$ cat config.mk
export PLATFORM = asap7
export DESIGN_NAME = fifo_rd_stream_flat
export DESIGN_NICKNAME = d
export VERILOG_FILES = /design/src/rtl/fifo_rd_stream_if.sv /design/src/rtl/fifo_rd_stream.sv /design/src/flat_wrapper.sv
export SDC_FILE = /design/constraint.sdc
export NUM_CORES = 1
export LEC_CHECK = 0
export ABC_CLOCK_PERIOD_IN_PS = 367
export CORE_MARGIN = 1
export CORE_UTILIZATION = 42
export CORNER = BC
export DETAILED_ROUTE_END_ITERATION = 10
export DONT_BUFFER_PORTS = 1
export GPL_TIMING_DRIVEN = 0
export SLEW_MARGIN = 20
export SYNTH_ARGS = -nofsm -noshare
export SYNTH_HDL_FRONTEND = slang
export SYNTH_SLANG_ARGS = --single-unit
$ cat constraint.sdc
# times in ps, capacitances in fF
create_clock -name Clock -period 367 [get_ports Clock]
set_input_delay 18.35 -clock Clock [delete_from_list [all_inputs] [get_ports Clock]]
set_output_delay 18.35 -clock Clock [all_outputs]
set_load 0.5 [all_outputs]
$ cat src/rtl/fifo_rd_stream_if.sv
// Valid/ready output stream carrying drained FIFO nibbles to the datapath.
// The master drives data and valid; the slave drives ready.
interface fifo_rd_stream_if #(
  parameter int WIDTH = 4
);
  logic [WIDTH-1:0] OutData;
  logic             OutValid;
  logic             OutReady;

  modport master (output OutData, output OutValid, input OutReady);
  modport slave  (input OutData, input OutValid, output OutReady);
endinterface

$ cat src/rtl/fifo_rd_stream.sv
// FIFO drain into a valid/ready stream through a 2-entry skid buffer, with parity check and word counter.
// Latency: RdReq in cycle N gives OutValid in N+2; backpressure: reads stop once buffered + in-flight reaches 2.
module fifo_rd_stream #(
  parameter int WIDTH = 4,
  parameter int CNTW  = 16
) (
  input  logic             Clock,
  input  logic             Aclr_n,
  input  logic             Enable,
  input  logic             Empty,
  input  logic [WIDTH-1:0] Q,
  input  logic             EDO,
  output logic             RdReq,
  input  logic             ErrClr,
  output logic             ParErr,
  output logic [CNTW-1:0]  WordCnt,
  fifo_rd_stream_if.master out_stream
);

  localparam logic [CNTW-1:0] CNT_ONE = {{(CNTW-1){1'b0}}, 1'b1};

  logic [1:0]       occ;
  logic             inflight;
  logic             head;
  logic [WIDTH-1:0] entry [2];

  logic             pop;
  logic             wr_idx;
  logic             par_bad;
  logic [2:0]       credit_sum;

  assign pop        = out_stream.OutValid & out_stream.OutReady;
  assign credit_sum = {1'b0, occ} + {2'b00, inflight} - {2'b00, pop};
  assign RdReq      = Aclr_n & Enable & ~Empty & (credit_sum < 3'd2);

  // Tail is head + occ; with occ == 2 and a pop this lands on the slot being freed.
  assign wr_idx  = head ^ occ[0];
  assign par_bad = inflight & (EDO != (^Q));

  assign out_stream.OutValid = (occ != 2'd0);
  assign out_stream.OutData  = entry[head];

  // Parity is judged at capture time, so only the data nibble needs to be buffered.
  always_ff @(posedge Clock or negedge Aclr_n) begin
    if (!Aclr_n) begin
      occ      <= 2'd0;
      inflight <= 1'b0;
      head     <= 1'b0;
      entry[0] <= '0;
      entry[1] <= '0;
      ParErr   <= 1'b0;
      WordCnt  <= '0;
    end else begin
      inflight <= RdReq;
      if (inflight) begin
        entry[wr_idx] <= Q;
      end
      if (pop) begin
        head    <= ~head;
        WordCnt <= WordCnt + CNT_ONE;
      end
      case ({inflight, pop})
        2'b10:   occ <= occ + 2'd1;
        2'b01:   occ <= occ - 2'd1;
        default: occ <= occ;
      endcase
      if (par_bad) begin
        ParErr <= 1'b1;
      end else if (ErrClr) begin
        ParErr <= 1'b0;
      end
    end
  end

  // The credit rule must make a capture into a full buffer without a pop impossible.
  assert property (@(posedge Clock) disable iff (!Aclr_n)
                   !(inflight && (occ == 2'd2) && !pop));

endmodule
$ cat src/flat_wrapper.sv
// flat-port wrapper written by rule: the top's interface ports become plain ports
module fifo_rd_stream_flat 
#(
  parameter int WIDTH = 4,
  parameter int CNTW  = 16
)
  (Clock, Aclr_n, Enable, Empty, Q, EDO, RdReq, ErrClr, ParErr, WordCnt, out_stream_OutData, out_stream_OutValid, out_stream_OutReady);
  fifo_rd_stream_if #(.WIDTH(WIDTH)) out_stream_i ();
  input  logic Clock;
  input  logic Aclr_n;
  input  logic Enable;
  input  logic Empty;
  input  logic [WIDTH-1:0] Q;
  input  logic EDO;
  output logic RdReq;
  input  logic ErrClr;
  output logic ParErr;
  output logic [CNTW-1:0] WordCnt;
  output wire logic [$bits(out_stream_i.OutData)-1:0] out_stream_OutData;
  output wire logic [$bits(out_stream_i.OutValid)-1:0] out_stream_OutValid;
  input wire logic [$bits(out_stream_i.OutReady)-1:0] out_stream_OutReady;
  assign out_stream_OutData = out_stream_i.OutData;
  assign out_stream_OutValid = out_stream_i.OutValid;
  assign out_stream_i.OutReady = out_stream_OutReady;
  fifo_rd_stream #(.WIDTH(WIDTH), .CNTW(CNTW)) u_core (.Clock(Clock), .Aclr_n(Aclr_n), .Enable(Enable), .Empty(Empty), .Q(Q), .EDO(EDO), .RdReq(RdReq), .ErrClr(ErrClr), .ParErr(ParErr), .WordCnt(WordCnt), .out_stream(out_stream_i));
endmodule
# Word-level counts from Yosys, hierarchy flattened
# Index checks and enable logic that the tools add are counted.
[word_totals]
ff_bits = 29
in_bits = 11
output_inout_bits = 23
word_cells = 43
[classes]
add_sub_neg = 5
n_lt_le_gt_ge = 4
n_eq_ne = 3
muxes = 9
n_bitwise = 10
n_reduce_logical = 5
[op_table]
columns = ["cell", "count"]
rows = [
  ["16-bit by 1-bit adder with 16-bit output (second input constant)", 1],
  ["4-bit two-way mux", 4],
  ["8-bit bitwise mux", 1],
  ["2-bit nonzero test", 3],
  ["1-bit AND", 5],
  ["4-bit demux with 1-bit select", 1],
  ["2-bit >= comparator (second input constant)", 2],
  ["1-bit inverter with 2-bit output", 2],
  ["2-bit one-hot mux with 2 select lines", 1],
  ["4-bit parity", 1],
  ["2-bit by 1-bit adder with 3-bit output", 1],
  ["3-bit by 2-bit less-than comparator with 1-bit output (second input constant)", 1],
  ["3-bit by 1-bit subtractor with 3-bit output", 1],
  ["2-bit by 1-bit adder with 2-bit output (second input constant)", 1],
  ["2-bit by 1-bit equality test with 1-bit output (second input constant)", 1],
  ["2-bit equality test (second input constant)", 1],
  ["2-bit by 1-bit less-than comparator with 1-bit output (second input constant)", 1],
  ["1-bit two-way mux", 2],
  ["1-bit inverter", 2],
  ["2-bit by 1-bit subtractor with 2-bit output (second input constant)", 1],
  ["1-bit logical AND", 1],
  ["1-bit != test", 1],
  ["1-bit XOR", 1],
]

# Depth between registers and ports, before layout
# Gate-level depths: netlist (run 1).
[logic_depth]
depth_word = 7
ltp_mapped = 5

# Worst setup path before layout (run 1)
# Ideal clock, no wire load.
[synth_timing]
path_kind = "reg-to-reg"
from = "register u_core.occ[0]"
to = "register u_core.WordCnt[10]"
setup_time_ps = 15.2
t_arrival_ps = 164.6
path_slack_ps = 187.3
stages_incl_launch_ff = 6
path_buffers = 1
period_less_slack_ps = 179.7
cell_sequence = "DFFASRHQNx1 -> AND2x2 -> OR3x2 -> BUFx6f -> OR5x1 -> XNOR2x1"
[synth_via]
elab_chain_len = 2
[synth_rtl]
columns = ["element", "line", "text"]
rows = [
  ["start: declaration", "fifo_rd_stream.sv:22", "logic [1:0] occ;"],
  ["start signal: assignment", "fifo_rd_stream.sv:63", "2'b10: occ <= occ + 2'd1;"],
  ["start signal: assignment", "fifo_rd_stream.sv:64", "2'b01: occ <= occ - 2'd1;"],
  ["2-bit nonzero test", "fifo_rd_stream.sv:40", "assign out_stream.OutValid = (occ != 2'd0);"],
  ["1-bit AND", "fifo_rd_stream.sv:32", "assign pop = out_stream.OutValid & out_stream.OutReady;"],
  ["end signal: assignment", "fifo_rd_stream.sv:60", "WordCnt <= WordCnt + CNT_ONE;"],
  ["end: declaration", "fifo_rd_stream.sv:16", "output logic [CNTW-1:0] WordCnt,"],
]
# Every way passes these cells.
# A chain may end at the register's enable or synchronous reset.

# Worst setup path after layout (run 1)
# Same ends and word-level chain as after synthesis.

==> results of run 1 <==
[kinds of logic (layout without fill, tap and decap cells)]
logic type	Yosys count	in the layout	synth area share (%)
AO/OA/AOI/OAI	20	20	9.16
AND/OR/NAND/NOR	39	39	17.0
flip-flops	29	29	51.2
XOR/XNOR	21	21	16.0
other	1	29	0.204
buffers and inverters	28	57	6.45
[sequential cells by signal, indices dropped and copies added (netlist names)]
signal and flops:
u_core.WordCnt 16, u_core.ParErr 1, u_core.inflight 1, u_core.head 1, u_core.entry 8, u_core.occ 2
[what timing repair did]
action,4_1_cts,5_1_grt
setup buffers,0,0
endpoints found under the hold margin,40,0
hold buffers,22,0
[placed cells by master (no fill, tap or decap), drive strengths merged]
cell type / netlist / layout
XNOR2: 20 / 20
NAND2: 4 / 4
BUF: 3 / 32
OA21: 5 / 5
AND2: 6 / 6
DFFASRHQN: 29 / 29
OAI21: 2 / 2
OR3: 6 / 6
AND4: 1 / 1
NOR2: 12 / 12
OR2: 1 / 1
AO21: 11 / 11
OAI22: 1 / 1
TIEHI: 1 / 29
INV: 25 / 25
OR5: 2 / 2
XOR2: 1 / 1
OR4: 7 / 7
AOI21: 1 / 1
[final timing paths]
path | start | end | slack (ps) | depth (start not counted)
worst max-delay path | u_core.occ[0] | u_core.WordCnt[10] | 173 | 5
worst min-delay path | out_stream_OutReady | u_core.WordCnt[0] | 4 | 2
worst max register to register | u_core.occ[0] | u_core.WordCnt[10] | 173 | 5
worst min register to register | u_core.WordCnt[14] | u_core.WordCnt[14] | 48 | 2
max in group asynchronous | Aclr_n | u_core.WordCnt[5] | 338 | 2
min in group asynchronous | Aclr_n | u_core.entry[6] | 6 | 2
[worst max-delay path: stages, from the launching register on]
cell and delay, ps:
DFFASRHQNx1 59, AND2x2 25, OR3x2 28, BUFx6f 18
OR5x1 37, XNOR2x1 11
[final cells by class]
class | instances | area (um2) | share of cell area, %
flip-flops and latches | 29 | 11.0 | 41.6
multi-input cells | 80 | 9.05 | 34.3
repair buffers | 22 | 1.60 | 6.07
well taps | 52 | 1.52 | 5.74
tie cells | 29 | 1.27 | 4.80
inverters | 25 | 1.09 | 4.14
clock buffers | 7 | 0.612 | 2.32
plain buffers | 3 | 0.292 | 1.10
[report_power, final]
group,switching (mW),internal (mW)
logic,0.0842,0.121
clock network,0.0383,0.0339
registers,0.0423,0.173
total,0.165,0.328
[routing by layer]
layer / part of all wire [%] / GRT usage (%) / wire length, um / vias to the layer above
M3: 47 / 9.79 / 161 / 68
M1: - / - / - / 513
M7: 0 / 0 / 0 / -
M5: 6.5 / 2.50 / 22 / 0
M4: 8.8 / 2.87 / 30 / 25
M6: 0 / 0 / 0 / 0
M2: 38 / 11.4 / 128 / 732
==> out/metrics.cfg, run 1 <==
[placement]
placed_cell_area_um2=24.2
gp_congestion=0.550
dp_cells=218
post-dp-hpwl_um=243
portBuffers=0
post-place-ws_ps=178

[power_and_ir_drop]
irDropWorstVdd_mv=2.55
p_leak_nw=12.6
p_total_mw=0.492
powerDensity_nw_per_um2=18600

[critical_path]
required_ps=389
crit_type=reg -> reg
arrival_ps=216
worst_setup_path_start_kind=flop
cp-end-kind=flop
path_max_fanout=10

[routing]
wl_per_cell_um=1.38
dr_total_vias=1338
viasPerCell=5.42
route.detailed.drc=0
drtIter0Drc=24
dr.pass1.iters=2
drtAntennaViolNets=0
totalWireLength_um=341

[yosys]
async_reset_ff_share_pct=100
yosys.cell_types.count=23
synthTopCellsByCount=DFFASRHQNx1 (29), INVx1 (25), XNOR2x2 (16), NOR2x1 (12), AO21x1 (11)
yosys_register_bits=29
avgSynthCellArea_um2=0.156
netlist_area_um2=21.5
synthCells=138
yosys.area.top_type=DFFASRHQNx1
synth_flop_cell=DFFASRHQNx1
yosysMostFrequentCell=DFFASRHQNx1
synth_top_area_share_pct=51.2
synth_warnings=1
ys_seq_area_share_pct=51.2
yosys-top-cells-area=DFFASRHQNx1 (51%), XNOR2x2 (12%), INVx1 (5.1%), NOR2x1 (4.9%), AO21x1 (4.5%)

[finish]
fillCellCount=283
antenna_cells=0
nNetsFinal=206
final_core_util_pct=53.2
stdcell_area_um2=26.4
drive_gt1_share_pct=32.8
area_delta_synth_final_pct=23.1
stdcell_count=247

[cts]
cts_max_level=2
cts_buffer_depth=2
cts_tree=built
cts_buffers=5
clock_latency_ps=35
cts_sinks=29
ctsResizeCount=0
clk_pin_slew_worst_paths_ps=19
cts-root-buf=BUFx2

[die]
die_area_um2=83.7
die_w_um=9.15
io_pins=34
start_util_pct=43.2
row_count=26
core_um2=49.7
die_y_um=9.15

[grt]
grt_max_degree=31
grt_pass1_wl_um=581
grt_use_total_pct=5.38
grt_pass1_vias=1313
grt_overflow=0

[timing]
setup_viol=0
hold_ws_ps=4.28
grt_setup_unrepaired=no
maxSlewViolCount=0
finalSetupTns_ps=0
worst_slew_pin_slew_ps=101
min_period_ps=194
fmax_mhz=5150
skew_ps=2.55
hold_violations=0
layout_setup_ws_ps=173
period_share_pct=52.9
relSlewSlack_pct=68.5

[hold_path]
hold_class=in -> reg

[outcome]
status=complete, no violations

[run]
drv_cap=0

(Power assumes the default switching activity.)
==> run 2, diff against run 1 <==
- ABC_AREA: unset -> 1
- ABC_CLOCK_PERIOD_IN_PS: 367 -> 190
- clock period: 367 -> 190 ps (I/O delays scaled with it)
==> run 2 against run 1 <==
  * Core utilization grew 1.5 points
  * Fmax grew 7.8%
  * Critical endpoint is now u_core.entry[1]
  * Largest power group is now combinational cells
  * Synthesized cell count grew 20%
  * Combinational power grew 120%
  * Clock-buffer cell count grew 1
  * Critical path depth grew 2
  * Sequential power grew 73%
  * Sequential share of layout area shrank 4.9 points
  * Flip-flop and latch count is the same
  * Register-to-register slack lost 160 ps
  * Largest cell class is now multi-input combinational cells
==> out/metrics.cfg, run 2 <==
[finish]
largestRegisters=u_core.WordCnt x16, u_core.entry x8, u_core.occ x2
largest_reg_flops=16  ; unchanged
regArea_um2=11.0  ; unchanged
multi_input_area_um2=11.2  ; +24%
top_register=u_core.WordCnt
fillCellCount=288  ; +1.8%
layout_commonest_cell=BUFx2
layout_common_cells=BUFx2 (33), INVx1 (31), DFFASRHQNx1 (29), TIEHIx1 (29), NOR2x1 (20)
nNetsFinal=240  ; +17%
area_delta_synth_final_pct=24.0
antenna_cells=0  ; unchanged
drive_gt1_share_pct=28.7  ; -4.1 points

[timing]
period_share_pct=94.7  ; +42 points
maxSlewViolCount=0  ; unchanged
fmax_mhz=5560  ; +7.8%
relSlewSlack_pct=71.6  ; +3.1 points
grt_setup_unrepaired=no
finalSetupTns_ps=0  ; unchanged
min_period_ps=180  ; -14.1 ps
layout_setup_ws_ps=10.0  ; -163 ps
skew_ps=3.15  ; +0.597 ps
worst_slew_pin_slew_ps=90.9  ; -9.79 ps
setup_viol=0  ; unchanged
hold_violations=0  ; unchanged

[cts]
clock_latency_ps=37  ; +2 ps
cts_buffers=5  ; unchanged
clk_pin_slew_worst_paths_ps=21  ; +2 ps
post-cts-setup-buffer-count=0  ; unchanged
cts_max_level=2  ; unchanged
cts-root-buf=BUFx2
cts_tree=built
cts_sinks=29  ; unchanged
cts_buffer_depth=2  ; unchanged

[critical_path]
arrival_ps=204  ; -12 ps
required_ps=214  ; -175 ps
reg2reg_from=u_core.head
crit_type=reg -> reg
r2r_cells=7  ; +2
rr_endpoint=u_core.entry[1]
worst_setup_path_start_kind=flop
cp-startpoint=u_core.head
endpoint=u_core.entry[1]
cp-end-kind=flop
path_max_fanout=10  ; unchanged
r2r_setup_slack_ps=10  ; -163 ps

[placement]
gp_congestion=0.556  ; +0.98%
portBuffers=0  ; unchanged
post-dp-hpwl_um=296  ; +22%
post-place-ws_ps=17.6  ; -161 ps

[routing]
dr_total_vias=1559  ; +17%
wl_per_cell_um=1.44  ; +4.6%
drtAntennaViolNets=0  ; unchanged
totalWireLength_um=410  ; +20%
dr.pass1.iters=3  ; +1
drtIter0Drc=21  ; -13%
viasPerCell=5.49  ; +1.3%
route.detailed.drc=0  ; unchanged

[yosys]
synth_top_area_share_pct=45.5  ; -5.7 points
synth_flop_cell=DFFASRHQNx1
synthTopCellsByCount=INVx1 (31), DFFASRHQNx1 (29), NOR2x1 (20), NAND2x1 (12), XOR2x2 (11)
ys_seq_area_share_pct=45.5  ; -5.7 points
async_reset_ff_share_pct=100  ; unchanged
yosys.area.top_type=DFFASRHQNx1
yosys.cell_types.count=28  ; +22%
avgSynthCellArea_um2=0.146  ; -6.5%
yosys_register_bits=29  ; unchanged
netlist_area_um2=24.2  ; +12%
synthCells=166  ; +20%
yosys-top-cells-area=DFFASRHQNx1 (46%), XOR2x2 (7.3%), NOR2x1 (7.2%), INVx1 (5.6%), NAND2x1 (4.3%)
yosysMostFrequentCell=INVx1
synth_warnings=1  ; unchanged

[power_and_ir_drop]
p_total_mw=1.01  ; +110%
p_leak_nw=14.6  ; +17%
irDropWorstVdd_mv=7.18  ; +180%
powerDensity_nw_per_um2=33900  ; +82%

[die]
row_count=27  ; +3.8%
die_y_um=9.58  ; +4.7%
start_util_pct=44.2  ; +0.90 points
die_area_um2=91.9  ; +9.7%
io_pins=34  ; unchanged
core_um2=54.7  ; +10%
die_w_um=9.58  ; +4.7%

[grt]
grt_overflow=0  ; unchanged
grt_pass1_vias=1500  ; +14%
use_m3_pct=11.9  ; +2.1 points
grt_max_degree=28  ; -9.7%
m4_usage_pct=2.69  ; -0.18 points
use_m2_pct=12.6  ; +1.2 points
globalRoute.busiestLayer=M2
grt_use_total_pct=6.01  ; +0.63 points
grt_pass1_wl_um=678  ; +17%

[hold_path]
hold_class=in -> reg

[outcome]
status=complete, no violations

[run]
drv_cap=0  ; unchanged

==> run 2: changes by cell type after synthesis, sizes merged, moves of 3 or more <==
| cell | delta |
|---|---|
| INV | +7 |
| AND3 | +10 |
| NAND2 | +9 |
| NAND3 | +3 |
| AOI21 | +5 |
| NOR2 | +9 |
| OR3 | -5 |
| OR4 | -7 |
| NOR3 | +5 |
| XNOR2 | -18 |
| XOR2 | +14 |
==> run 2: worst max-delay path, cell delays in order, from the launching register on <==
cell,delay [ps]
DFFASRHQNx1,45
BUFx6f,20
XNOR2x1,24
OR2x2,21
BUFx3,19
NAND2x1,9
OA21x2,17
BUFx2,12
==> run 2: worst min-delay path by stage <==
stage	startpoint	to	cells past startpoint	slack, ps
global route	Q[2]	u_core.ParErr	4	4
floorplan	Aclr_n	u_core.ParErr	0	-7
global placement	Aclr_n	u_core.WordCnt[7]	0	-7
CTS	Q[2]	u_core.ParErr	4	3
finish	Q[2]	u_core.ParErr	4	5
detailed placement	Aclr_n	u_core.WordCnt[7]	0	-7
==> run 2: layout make-up <==
class	count	area share, %
repair buffers	28	6.82
multi-input cells	100	37.4
tie cells	29	4.24
clock buffers	8	3.16
well taps	54	5.26
plain buffers	4	1.66
inverters	32	4.72
flip-flops and latches	29	36.7
==> run 2: stage by stage <==
step	utilization, %	cell area, um2	hold WS (ps)	cells
after floorplan	-	25.4	-7.40	194
after global placement	49.3	27.0	-6.77	248
after detailed placement	49.3	27.0	-6.86	248
after CTS	54.7	29.9	3.21	284
after global routing	54.7	29.9	4.14	284
final	54.7	29.9	4.62	284
==> run 2: cell families after synthesis <==
| logic type | after synthesis | share of synthesized area (%) |
|---|---|---|
| AO/OA/AOI/OAI | 24 | 10.3 |
| other | 1 | 0.181 |
| AND/OR/NAND/NOR | 59 | 24.6 |
| buffers and inverters | 36 | 7.91 |
| flip-flops | 29 | 45.5 |
| XOR/XNOR | 17 | 11.6 |
==> run 2: timing repair <==
action                                 4_1_cts  5_1_grt
hold buffers                                28        0
endpoints found under the hold margin       45        0
gates resized for setup                      0        0
==> run 2: where the power goes <==
group | internal [mW] | switching, mW
combinational | 0.225 | 0.220
sequential | 0.310 | 0.0613
clock | 0.118 | 0.0814
==> run 2: layer usage <==
layer / up-vias / part of all wire [%] / routed length, um
M1: 596 / - / -
M2: 859 / 37 / 152
M3: 78 / 48 / 196
M4: 26 / 8.3 / 34
M5: 0 / 6.3 / 26
M6: 0 / 0 / 0
M7: - / 0 / 0
